[src/rtl/mac_seq_pkg.sv]
`default_nettype none
// +----------------------------------------------------------------------+
// | mac_seq_pkg                                                          |
// | Shared widths, saturation constant and FSM states for mac_sequencer. |
// | Rev 1.0                                                              |
// +----------------------------------------------------------------------+
package mac_seq_pkg;
    localparam int OP_W  = 8;
    localparam int ACC_W = 16;
    localparam int MAC_W = ACC_W + 1;
    localparam logic [ACC_W-1:0] ACC_SAT = 16'hFFFF;

    typedef enum logic [1:0] {
        IDLE = 2'd0,
        RUN  = 2'd1,
        DONE = 2'd2
    } state_t;
endpackage
`default_nettype wire

[src/rtl/mac_sequencer_if.sv]
`default_nettype none
// +----------------------------------------------------------------------+
// | mac_sequencer_if                                                     |
// | Job, operand, datapath and result signals of the MAC sequencer.      |
// | Rev 1.0                                                              |
// +----------------------------------------------------------------------+
interface mac_sequencer_if #(
    parameter int CNT_W = 8
);
    import mac_seq_pkg::*;

    logic                       start;
    logic [CNT_W-1:0]           len;
    logic                       busy;
    logic                       in_valid;
    logic                       in_ready;
    logic [OP_W-1:0]            in_a;
    logic [OP_W-1:0]            in_b;
    logic [OP_W-1:0][OP_W-1:0]  pp_o;
    logic [ACC_W-1:0]           m_acc_o;
    logic [MAC_W-1:0]           mac_i;
    logic                       out_valid;
    logic                       out_ready;
    logic [ACC_W-1:0]           out_acc;
    logic                       out_ovf;

    modport master (
        output start, len, in_valid, in_a, in_b, out_ready, mac_i,
        input  busy, in_ready, pp_o, m_acc_o, out_valid, out_acc, out_ovf
    );

    modport slave (
        input  start, len, in_valid, in_a, in_b, out_ready, mac_i,
        output busy, in_ready, pp_o, m_acc_o, out_valid, out_acc, out_ovf
    );
endinterface
`default_nettype wire

[src/rtl/pp_gen.sv]
`default_nettype none
// +----------------------------------------------------------------------+
// | pp_gen                                                               |
// | 8x8 AND array: o_pp[i][j] = b[i] & a[j], zeroed when stage is empty. |
// | Rev 1.0                                                              |
// +----------------------------------------------------------------------+
module pp_gen
    import mac_seq_pkg::*;
(
    input  logic [OP_W-1:0]           i_a,
    input  logic [OP_W-1:0]           i_b,
    input  logic                      i_vld,
    output logic [OP_W-1:0][OP_W-1:0] o_pp
);
    for (genvar i = 0; i < OP_W; i++) begin : g_row
        for (genvar j = 0; j < OP_W; j++) begin : g_col
            assign o_pp[i][j] = i_vld & i_b[i] & i_a[j];
        end
    end
endmodule
`default_nettype wire

[src/rtl/mac_sequencer.sv]
`default_nettype none
// +----------------------------------------------------------------------+
// | mac_sequencer                                                        |
// | Job controller: streams operand pairs, saturating 16-bit accumulate. |
// | Rev 1.0                                                              |
// +----------------------------------------------------------------------+
module mac_sequencer
    import mac_seq_pkg::*;
#(
    parameter int CNT_W = 8
) (
    input  logic           clk,
    input  logic           rst_n,
    mac_sequencer_if.slave bus
);
    state_t                    r_state;
    logic [CNT_W-1:0]          r_len;
    logic [CNT_W-1:0]          r_acc_cnt;
    logic [OP_W-1:0]           r_s_a;
    logic [OP_W-1:0]           r_s_b;
    logic                      r_s_vld;
    logic [ACC_W-1:0]          r_acc;
    logic                      r_ovf;
    logic                      r_out_valid;
    logic                      w_in_ready;
    logic                      w_in_hs;
    logic                      w_last_commit;
    logic [OP_W-1:0][OP_W-1:0] w_pp;

    assign w_in_ready    = (r_state == RUN) && (r_acc_cnt < r_len);
    assign w_in_hs       = w_in_ready && bus.in_valid;
    // Stage holds the final pair once every pair of the job has been accepted
    assign w_last_commit = r_s_vld && (r_acc_cnt == r_len);

    always_ff @(posedge clk or negedge rst_n) begin
        if (!rst_n) begin
            r_state     <= IDLE;
            r_len       <= '0;
            r_acc_cnt   <= '0;
            r_s_a       <= '0;
            r_s_b       <= '0;
            r_s_vld     <= 1'b0;
            r_acc       <= '0;
            r_ovf       <= 1'b0;
            r_out_valid <= 1'b0;
        end else begin
            r_s_vld <= 1'b0;
            case (r_state)
                IDLE: begin
                    r_out_valid <= 1'b0;
                    if (bus.start) begin
                        r_acc     <= '0;
                        r_ovf     <= 1'b0;
                        r_len     <= bus.len;
                        r_acc_cnt <= '0;
                        if (bus.len == '0) begin
                            r_state     <= DONE;
                            r_out_valid <= 1'b1;
                        end else begin
                            r_state <= RUN;
                        end
                    end
                end
                RUN: begin
                    if (w_in_hs) begin
                        r_s_a     <= bus.in_a;
                        r_s_b     <= bus.in_b;
                        r_s_vld   <= 1'b1;
                        r_acc_cnt <= r_acc_cnt + CNT_W'(1);
                    end
                    if (r_s_vld) begin
                        r_acc <= (bus.mac_i[ACC_W] | r_ovf) ? ACC_SAT : bus.mac_i[ACC_W-1:0];
                        r_ovf <= r_ovf | bus.mac_i[ACC_W];
                    end
                    if (w_last_commit) begin
                        r_state <= DONE;
                    end
                end
                DONE: begin
                    if (r_out_valid && bus.out_ready) begin
                        r_out_valid <= 1'b0;
                        r_state     <= IDLE;
                    end else begin
                        r_out_valid <= 1'b1;
                    end
                end
                default: r_state <= IDLE;
            endcase
        end
    end

    pp_gen u_pp_gen (
        .i_a   (r_s_a),
        .i_b   (r_s_b),
        .i_vld (r_s_vld),
        .o_pp  (w_pp)
    );

    assign bus.pp_o      = w_pp;
    assign bus.m_acc_o   = r_acc;
    assign bus.in_ready  = w_in_ready;
    assign bus.busy      = (r_state != IDLE);
    assign bus.out_valid = r_out_valid;
    assign bus.out_acc   = r_acc;
    assign bus.out_ovf   = r_ovf;
endmodule
`default_nettype wire
[src/flat_wrapper.sv]
// flat-port wrapper written by rule: the top's interface ports become plain ports
module mac_sequencer_flat import mac_seq_pkg::*;
#(
    parameter int CNT_W = 8
)
  (clk, rst_n, bus_start, bus_len, bus_in_valid, bus_in_a, bus_in_b, bus_out_ready, bus_mac_i, bus_busy, bus_in_ready, bus_pp_o, bus_m_acc_o, bus_out_valid, bus_out_acc, bus_out_ovf);
  mac_sequencer_if #(.CNT_W(CNT_W)) bus_i ();
  input  logic clk;
  input  logic rst_n;
  input wire logic [$bits(bus_i.start)-1:0] bus_start;
  input wire logic [$bits(bus_i.len)-1:0] bus_len;
  input wire logic [$bits(bus_i.in_valid)-1:0] bus_in_valid;
  input wire logic [$bits(bus_i.in_a)-1:0] bus_in_a;
  input wire logic [$bits(bus_i.in_b)-1:0] bus_in_b;
  input wire logic [$bits(bus_i.out_ready)-1:0] bus_out_ready;
  input wire logic [$bits(bus_i.mac_i)-1:0] bus_mac_i;
  output wire logic [$bits(bus_i.busy)-1:0] bus_busy;
  output wire logic [$bits(bus_i.in_ready)-1:0] bus_in_ready;
  output wire logic [$bits(bus_i.pp_o)-1:0] bus_pp_o;
  output wire logic [$bits(bus_i.m_acc_o)-1:0] bus_m_acc_o;
  output wire logic [$bits(bus_i.out_valid)-1:0] bus_out_valid;
  output wire logic [$bits(bus_i.out_acc)-1:0] bus_out_acc;
  output wire logic [$bits(bus_i.out_ovf)-1:0] bus_out_ovf;
  assign bus_i.start = bus_start;
  assign bus_i.len = bus_len;
  assign bus_i.in_valid = bus_in_valid;
  assign bus_i.in_a = bus_in_a;
  assign bus_i.in_b = bus_in_b;
  assign bus_i.out_ready = bus_out_ready;
  assign bus_i.mac_i = bus_mac_i;
  assign bus_busy = bus_i.busy;
  assign bus_in_ready = bus_i.in_ready;
  assign bus_pp_o = bus_i.pp_o;
  assign bus_m_acc_o = bus_i.m_acc_o;
  assign bus_out_valid = bus_i.out_valid;
  assign bus_out_acc = bus_i.out_acc;
  assign bus_out_ovf = bus_i.out_ovf;
  mac_sequencer #(.CNT_W(CNT_W)) u_core (.clk(clk), .rst_n(rst_n), .bus(bus_i));
endmodule
[config.mk]
export PLATFORM = asap7
export DESIGN_NAME = mac_sequencer_flat
export DESIGN_NICKNAME = d
export VERILOG_FILES = /design/src/rtl/mac_seq_pkg.sv /design/src/rtl/mac_sequencer_if.sv /design/src/rtl/pp_gen.sv /design/src/rtl/mac_sequencer.sv /design/src/flat_wrapper.sv
export SDC_FILE = /design/constraint.sdc
export NUM_CORES = 1
export LEC_CHECK = 0
export ABC_AREA = 1
export BUFFER_PORTS_ARGS = -buffer_cell BUFx2_ASAP7_75t_R
export CORE_UTILIZATION = 28
export CORNER = TC
export DETAILED_ROUTE_END_ITERATION = 7
export SYNTH_ARGS = -nofsm -noshare
export SYNTH_HDL_FRONTEND = slang
export SYNTH_SLANG_ARGS = --single-unit
[constraint.sdc]
# times in ps, capacitances in fF
create_clock -name clk -period 590 [get_ports clk]
set_clock_uncertainty 5 [all_clocks]
set_input_delay 59 -clock clk [delete_from_list [all_inputs] [get_ports clk]]
set_output_delay 59 -clock clk [all_outputs]
set_load 0.5 [all_outputs]
==> results of run 1 <==
==> sequential cells by signal, indices dropped and copies added (netlist names) <==
register	count
u_core.r_len	8
u_core.r_s_vld	1
u_core.bus.out_valid	1
u_core.r_s_b	8
u_core.r_s_a	8
u_core.r_state	2
u_core.bus.out_ovf	1
u_core.r_acc_cnt	8
u_core.bus.m_acc_o	16
==> power breakdown <==
group / leakage, nW / internal, mW / switching, mW
Sequential: 8.60 / 0.153 / 0.0348
Combinational: 38.1 / 0.126 / 0.185
Clock: 0.938 / 0.0220 / 0.0345
Total: 47.7 / 0.301 / 0.254
==> metal layers <==
metal / vias up / global-route usage, % / part of all wire, %
M1: 1586 / - / -
M7: - / 0 / 0
M6: 0 / 0 / 0
M2: 2146 / 14.8 / 41
M4: 60 / 2.35 / 9.6
M5: 0 / 1.59 / 4.2
M3: 259 / 11.6 / 45
==> critical path, delay by kind of cell (launching register included) <==
family | cells | cell delay (ps)
compound gates | 2 | 33
buf+inv | 2 | 48
flops | 1 | 83
simple gates | 3 | 88
==> stage by stage <==
stage,cell area (sq um),util [%],hold slack (ps),setup WS [ps]
after global placement,63.7,35.9,51.4,231
after floorplan,52.9,-,32.8,309
after global routing,64.4,36.4,6.25,190
final,64.4,36.4,9.89,211
after CTS,64.4,36.4,8.79,207
after detailed placement,63.7,35.9,51.7,221
==> path summary, 6_finish.rpt <==
| check | cells after the start | from | slack (ps) | end |
|---|---|---|---|---|
| max in group asynchronous | 1 | rst_n | 487 | u_core.r_s_a[2] |
| worst min-delay path | 2 | bus_len[2] | 10 | u_core.r_len[2] |
| worst max register to register | 9 | u_core.r_state[1] | 215 | u_core.r_s_a[0] |
| min in group asynchronous | 1 | rst_n | 32 | u_core.bus.out_valid |
| worst max-delay path | 7 | u_core.r_state[1] | 211 | bus_in_ready |
| worst min register to register | 1 | u_core.r_s_a[3] | 50 | u_core.r_s_a[3] |
==> cell usage in the layout (no fill, tap or decap) <==
cell / n
BUFx2: 145
AND3x1: 71
INVx1: 57
DFFASRHQNx1: 53
TIEHIx1: 53
NAND2x1: 52
OAI21x1: 32
AO21x1: 28
NOR2x1: 21
OA211x2: 16
AOI21x1: 9
INVx2: 6
XNOR2x2: 5
BUFx4: 5
OA21x2: 3
XOR2x1: 2
NOR2x2: 2
OR4x1: 2
OR3x1: 2
NAND3x1: 2
BUFx3: 2
AND2x2: 1
AOI211x1: 1
OR2x2: 1
AO221x1: 1
NOR3x1: 1
INVx4: 1
BUFx8: 1
==> cells by family (layout without fill, tap and decap cells) <==
| logic type | after synthesis | count (layout) | share of synthesized area [%] |
|---|---|---|---|
| AOI/OAI and AO/OA | 90 | 90 | 19.2 |
| xor gates and xnor gates | 7 | 7 | 2.28 |
| buffers and inverters | 101 | 217 | 11.2 |
| DFF | 53 | 53 | 39.7 |
| other | 1 | 53 | 0.0864 |
| and+or+nand+nor | 155 | 155 | 27.5 |
==> area by class of cell <==
type | count | area, sq um
Tap cell | 98 | 2.86
Clock inverter | 1 | 0.0875
Multi-Input combinational cell | 252 | 24.8
Clock buffer | 6 | 0.685
Sequential cell | 53 | 20.1
Fill cell | 912 | 113
Inverter | 63 | 2.84
Tie cell | 53 | 2.32
Timing Repair Buffer | 147 | 10.7
==> results.py, run 1 <==
metrics = {
    "status": {
        "status": "finished clean",
    },
    "worst_setup_path": {
        "crit_arrival_ps": 315,
        "required_ps": 526,
        "endpoint_kind": "output pin",
        "crit_slowest_cell": "DFFASRHQNx1",
        "cp_cell_sequence": "INVx2 > NOR2x2 > NAND2x1 > NOR2x1 > OAI21x1 > AOI21x1 > BUFx2",
        "crit_type": "flip-flop to output pin",
        "slowest_delay_ps": 83,
        "cp_max_fo": 26,
        "startpoint_type": "flip-flop",
    },
    "power": {
        "power_mw": 0.555,
        "leakage_nw": 47.7,
        "p_per_area_nw_per_um2": 8610,
        "irDropWorstVdd_uv": 1900,
    },
    "floorplanning": {
        "core_area_sq_um": 177,
        "fp.dieW_um": 15.4,
        "die_area_sq_um": 239,
        "initial_core_util_pct": 28.6,
        "ios": 146,
        "rows": 49,
        "die_h_um": 15.4,
    },
    "placed_design": {
        "dp_cells": 666,
        "hpwlAfterDp_um": 936,
        "port_buffers": 145,
        "place.gp.congestion": 0.545,
    },
    "clocking": {
        "clockBufferDepth": 2,
        "h-tree-depth": 2,
        "ctsHoldBuffers": 0,
        "clock-sinks": 53,
        "post-cts-setup-buffer-count": 0,
        "root_buffer": "BUFx4",
        "clk_latency_ps": 61,
        "ctsResizeCount": 0,
        "cts_tree": "done",
        "numCtsBuffers": 5,
        "clk_pin_slew_ps": 30,
    },
    "global_route": {
        "grt_overflow": 0,
        "grt_pass1_vias": 3766,
        "grt_start_max_net_pins": 66,
        "grt_use_total_pct": 6.21,
        "grt_first_pass_wirelength_um": 1940,
    },
    "timing": {
        "hold_violations": 0,
        "fmax_ghz": 2.64,
        "slew_headroom_pct": 21.3,
        "tns_ps": 0,
        "slew_viol_final": 0,
        "worst_pin_slew_ps": 252,
        "setup_viol": 0,
        "rsz0062_at_grt": "false",
        "period_share_pct": 64.2,
        "finalCriticalPeriod_ps": 379,
    },
    "synthesis": {
        "synth_cells": 407,
        "yosys_warnings": 1,
        "ys_ff_latch": 53,
        "synth.largest_area_cell": "DFFASRHQNx1",
        "syn_avg_cell_area_sq_um": 0.124,
        "synth_async_sr_flop_share_pct": 100,
        "syn_area_sq_um": 50.6,
        "synthTopCellsByArea": "DFFASRHQNx1, AND3x1, NAND2x1",
        "yosysSeqAreaShare_pct": 39.7,
        "synth_common_cells": "AND3x1, INVx1, DFFASRHQNx1",
        "ys.flop_type": "DFFASRHQNx1",
        "yosysMostFrequentCell": "AND3x1",
        "synth.distinct_cells": 25,
        "netlist.area_leader.share_pct": 39.7,
    },
    "routing": {
        "drc": 0,
        "m2Wirelength_um": 501,
        "finalWirelength_um": 1210,
        "ant_nets": 0,
        "drtIter0Drc": 55,
        "routed-via-count": 4051,
        "route.m4.wl_um": 117,
        "firstDrtPassIters": 3,
        "wl_per_cell_um": 1.80,
        "post_drt_via_cell_ratio": 6.02,
        "wl_m3_um": 542,
    },
    "finish": {
        "layout.cells.non_filler": 673,
        "syn2layout_area_growth_pct": 27.3,
        "insertedDiodeCount": 0,
        "fin_nets": 621,
        "drive_gt1_share_pct": 32.7,
    },
    "job": {
        "drv_cap": 0,
    },
    "hold_path": {
        "worst_hold_path_type": "input port to flip-flop",
    },
}
No activity file was read; power rests on OpenSTA's default activity.
==> run 2: changes to the inputs <==
clock period = 320 ps   (was 590 ps; I/O delays follow)
==> run 2 against run 1 <==
Sequential power rose by 82%. Combinational power up 96%. Largest cell class unchanged. Setup slack got worse by 200 ps. Via count grew 6.6%. Hold slack lost 7.6 ps. Clock power is 84% higher.
==> results.py, run 2 (synthesized netlist as in run 1, its figures left out) <==
metrics = {
    "routing": {
        "firstDrtPassIters": 3,
        "post_drt_via_cell_ratio": 5.89,
        "drc": 0,
        "m2Wirelength_um": 497,
        "ant_nets": 0,
        "finalWirelength_um": 1250,
        "drtIter0Drc": 49,
        "route.m4.wl_um": 113,
        "routed-via-count": 4317,
        "wl_per_cell_um": 1.71,
        "wl_m3_um": 585,
    },
    "clocking": {
        "cts_tree": "done",
        "root_buffer": "BUFx4",
        "clockBufferDepth": 2,
        "clk_pin_slew_ps": 29,
        "ctsResizeCount": 0,
        "numCtsBuffers": 5,
        "clk_latency_ps": 60,
        "h-tree-depth": 2,
        "clock-sinks": 53,
    },
    "worst_setup_path": {
        "required_ps": 283,
        "crit_type": "flip-flop to output pin",
        "cp_cell_sequence": "XNOR2x2 > NAND2x1 > NOR2x2 > AOI21x1 > BUFx2",
        "cp_max_fo": 3,
        "critical-path-top-delay-family": "flip-flops",
        "crit_arrival_ps": 273,
        "slowest_delay_ps": 76,
        "crit_buf_inv": 1,
        "crit_slowest_cell": "DFFASRHQNx1",
        "endpoint_kind": "output pin",
        "startpoint_type": "flip-flop",
    },
    "power": {
        "power_frac_comb_pct": 57.6,
        "pwr-share-clk_pct": 9.8,
        "p_per_area_nw_per_um2": 15200,
        "leakage_nw": 53.7,
        "internal-power_mw": 0.579,
        "p_sw_mw": 0.474,
        "switching_share_pct": 45.0,
        "seq_power_share_pct": 32.5,
        "irDropWorstVdd_uv": 2950,
    },
    "finish": {
        "largest_reg_flops": 16,
        "drive_gt1_share_pct": 39.1,
        "syn2layout_area_growth_pct": 36.7,
        "layout_common_cells": "BUFx2, AND3x1, INVx1",
        "fin_nets": 680,
        "insertedDiodeCount": 0,
        "stdcell_area_sq_um": 69.2,
        "final_common_cell": "BUFx2",
        "utilization_pct": 39.1,
    },
    "timing": {
        "period_share_pct": 96.8,
        "rsz0062_at_grt": "false",
        "worst_pin_slew_ps": 107,
        "slew_headroom_pct": 66.7,
        "finalCriticalPeriod_ps": 310,
        "holdWs_ps": 2.26,
        "hold_violations": 0,
        "slew_viol_final": 0,
        "fmax_ghz": 3.23,
        "setup_viol": 0,
        "tns_ps": 0,
        "setup_ws_ps": 10.3,
    },
    "global_route": {
        "grt_start_max_net_pins": 65,
        "grt_use_total_pct": 6.27,
        "grt_pass1_vias": 3906,
        "grt_overflow": 0,
        "grt_first_pass_wirelength_um": 1980,
    },
    "floorplanning": {
        "rows": 49,
        "initial_core_util_pct": 28.6,
        "fp.dieW_um": 15.4,
        "die_area_sq_um": 239,
        "die_h_um": 15.4,
        "core_area_sq_um": 177,
        "ios": 146,
    },
    "placed_design": {
        "port_buffers": 145,
        "place.gp.congestion": 0.559,
        "placed_area_sq_um": 65.0,
        "hpwlAfterDp_um": 968,
        "post-place-ws_ps": 15.5,
    },
    "hold_path": {
        "worst_hold_path_type": "input port to flip-flop",
    },
    "status": {
        "status": "finished clean",
    },
    "job": {
        "drv_cap": 0,
    },
}
==> run 2: changes by cell type in the layout (fill, tap and decap cells not counted), sizes merged <==
cell and delta:
BUF +60
==> run 2: worst paths after layout <==
path                                      from  cells after the start  slack [ps]                    end
min in group asynchronous                rst_n                      3           3   u_core.bus.out_valid
min                                 bus_len[5]                      3           2        u_core.r_len[5]
max reg2reg                  u_core.r_state[1]                      5          15  u_core.bus.m_acc_o[8]
min reg2reg                    u_core.r_s_a[0]                      1          50        u_core.r_s_a[0]
max                        u_core.r_acc_cnt[7]                      5          10           bus_in_ready
max in group asynchronous                rst_n                      4         229  u_core.bus.m_acc_o[5]
==> run 2: metal layers <==
metal  vias to the layer above  track usage [%]
M1                        1706                -
M2                        2275             14.8
M3                         267             11.8
M4                          67             2.30
M5                           2             1.76
M6                           0                0
M7                           -                0
==> run 2: timing repair <==
item	in CTS	in global routing
setup buffers	0	4
endpoints found under the setup margin	0	1
endpoints found under the hold margin	53	11
hold buffers	31	11
==> run 2: power groups by stage <==
stage | logic, mW | registers, mW | clock network [mW]
final | 0.607 | 0.342 | 0.104
after global routing | 0.641 | 0.348 | 0.114
after CTS | 0.608 | 0.343 | 0.108
after detailed placement | 0.600 | 0.350 | 0
after global placement | 0.594 | 0.348 | 0
after floorplan | 0.473 | 0.341 | 0
==> run 2: per-stage QoR <==
step / cells / power [mW]
6_report: 733 / 1.05
5_1_grt: 733 / 1.10
3_5_place_dp: 679 / 0.949
3_3_place_gp: 679 / 0.941
4_1_cts: 718 / 1.06
2_1_floorplan: 459 / 0.813
==> run 2: layout make-up <==
| cell class | count | area [sq um] |
|---|---|---|
| fillers | 907 | 108 |
| multi-input cells | 252 | 24.8 |
| flip-flops and latches | 53 | 20.1 |
| repair buffers | 206 | 15.5 |
| well taps | 98 | 2.86 |
| inverters | 63 | 2.84 |
| tie cells | 53 | 2.32 |
| clock buffers | 7 | 0.758 |
| clock inverters | 1 | 0.0729 |
==> run 2: tightest hold or removal path, delay by kind of cell <==
family | cells | cell delay (ps)
buf+inv | 2 | 33
compound gates | 1 | 20
==> run 3: changes to the inputs <==
BUFFER_PORTS_ARGS = unset   (was -buffer_cell BUFx2_ASAP7_75t_R)
DONT_BUFFER_PORTS = 1   (was unset)
==> run 3 against run 2 <==
Design area shrank 12%. Sequential cell count did not move. Clock power is essentially flat. Largest power group unchanged. Power decreased by 4.1%. Maximum frequency rose by 1.4%. Global-route usage decreased by 0.54 points. Setup slack gained 4.3 ps. Sequential share of layout area grew 3.8 points. Hold slack worse by 1.3 ps. Register-to-register slack barely moved. Count of clock-buffer cells in the layout did not move. Non-clock buffer count down 108.
==> results.py, run 3 (synthesized netlist as in run 1, its figures left out) <==
metrics = {
    "worst_setup_path": {
        "r2r_cells": 8,
        "crit_arrival_ps": 345,
        "rr_endpoint": "u_core.r_s_b[4]",
        "cp_cell_sequence": "XNOR2x2 > NAND2x1 > NOR2x2 > AOI211x1 > BUFx10 > NAND2x1 > OAI21x1 > BUFx2",
        "required_ps": 359,
        "startpoint_type": "flip-flop",
        "r2r_start": "u_core.r_len[6]",
        "critical-path-top-delay-family": "flip-flops",
        "slowest_delay_ps": 74,
        "cp.depth": 8,
        "cp-endpoint": "u_core.r_s_b[4]",
        "endpoint_kind": "flip-flop",
        "worst_path_most_repeated_cell": "NAND2x1",
        "startpoint": "u_core.r_len[6]",
        "regToRegSetupSlack_ps": 15,
        "crit_slowest_cell": "DFFASRHQNx1",
        "cp_max_fo": 32,
        "crit_buf_inv": 2,
        "crit_type": "flip-flop to flip-flop",
    },
    "clocking": {
        "numCtsBuffers": 5,
        "clockBufferDepth": 2,
        "clk_latency_ps": 61,
        "root_buffer": "BUFx4",
        "h-tree-depth": 2,
        "clock-sinks": 53,
        "clk_pin_slew_ps": 31,
        "cts_tree": "done",
    },
    "finish": {
        "utilization_pct": 34.6,
        "fin_nets": 572,
        "drive_gt1_share_pct": 26.4,
        "stdcell_area_sq_um": 61.3,
        "insertedDiodeCount": 0,
        "final_common_cell": "BUFx2",
        "syn2layout_area_growth_pct": 21.0,
        "layout_common_cells": "BUFx2, AND3x1, INVx1",
        "largest_reg_flops": 16,
        "layout.cells.non_filler": 624,
    },
    "floorplanning": {
        "rows": 49,
        "die_h_um": 15.4,
        "fp.dieW_um": 15.4,
        "ios": 146,
        "core_area_sq_um": 177,
        "die_area_sq_um": 239,
        "initial_core_util_pct": 28.6,
    },
    "routing": {
        "m2Wirelength_um": 435,
        "finalWirelength_um": 1140,
        "drtIter0Drc": 105,
        "wl_m3_um": 534,
        "wl_per_cell_um": 1.83,
        "route.m4.wl_um": 133,
        "post_drt_via_cell_ratio": 6.19,
        "firstDrtPassIters": 4,
        "routed-via-count": 3865,
        "ant_nets": 0,
        "drc": 0,
    },
    "placed_design": {
        "post-place-ws_ps": 15.8,
        "hpwlAfterDp_um": 836,
        "port_buffers": 0,
        "placed_area_sq_um": 54.1,
        "place.gp.congestion": 0.557,
        "dp_cells": 532,
    },
    "global_route": {
        "grt_first_pass_wirelength_um": 1810,
        "grt_start_max_net_pins": 65,
        "grt_use_total_pct": 5.73,
        "grt_overflow": 0,
        "grt_pass1_vias": 3584,
    },
    "timing": {
        "setup_ws_ps": 14.5,
        "worst_pin_slew_ps": 243,
        "period_share_pct": 95.5,
        "fmax_ghz": 3.27,
        "tns_ps": 0,
        "setup_viol": 0,
        "slew_viol_final": 0,
        "slew_headroom_pct": 24.1,
        "rsz0062_at_grt": "false",
        "hold_violations": 0,
        "finalCriticalPeriod_ps": 305,
    },
    "status": {
        "status": "finished clean",
    },
    "job": {
        "drv_cap": 0,
    },
    "power": {
        "leakage_nw": 41.8,
        "p_per_area_nw_per_um2": 16500,
        "irDropWorstVdd_uv": 3040,
    },
    "hold_path": {
        "worst_hold_path_type": "input port to flip-flop",
    },
}
==> run 3: changes by cell type in the layout (fill, tap and decap cells not counted), sizes merged <==
cell	change
BUF	-108
INV	-1
==> run 3: cell type report <==
type                       instances  area, sq um
tie                               53         2.32
timing repair buffer              98         7.58
sequential                        53         20.1
inverter                          63         2.84
clock buffer                       7        0.758
fill                             822          116
multi-input combinational        252         24.8
tap                               98         2.86
==> run 3: per-stage QoR <==
step                      hold slack, ps  power (mW)
after floorplan                     5.84       0.813
after global placement              7.62       0.849
after detailed placement            7.79       0.857
after CTS                         0.0397        1.01
after global routing               0.958        1.06
final                              0.955        1.01
==> run 3: how the worst min path moves through the flow <==
stage	startpoint	endpoint	slack [ps]	depth (start not counted)
floorplan	rst_n	u_core.bus.m_acc_o[0]	6	0
global placement	rst_n	u_core.bus.m_acc_o[15]	8	0
detailed placement	rst_n	u_core.bus.m_acc_o[13]	8	0
CTS	bus_len[1]	u_core.r_len[1]	0.04	3
global route	bus_in_a[4]	u_core.r_s_a[4]	1	4
finish	bus_len[0]	u_core.r_len[0]	1	3
==> run 3: timing repair <==
item                                    4_1_cts  5_1_grt
hold buffers                                 79        1
resized for setup                             0        2
endpoints found under the setup margin        0       15
setup buffers                                 0        5
endpoints found under the hold margin       104        1
==> run 3: per-layer routing <==
layer  up-vias  part of all wire (%)  track usage, %
M1        1490                     -               -
M2        2070                    38            12.9
M3         239                    47            11.1
M4          66                    12            2.46
M5           0                   3.5            1.44
M6           0                     0               0
M7           -                     0               0
==> run 3: worst min-delay path, stage by stage <==
cell	delay [ps]
BUFx2	16
AO21x1	20
BUFx2	18
==> run 3: power by group <==
| group | switching [mW] | total [mW] | internal, mW |
|---|---|---|---|
| Clock | 0.0597 | 0.102 | 0.0421 |
| Combinational | 0.342 | 0.566 | 0.224 |
| Sequential | 0.0598 | 0.342 | 0.282 |
| Total | 0.462 | 1.01 | 0.548 |
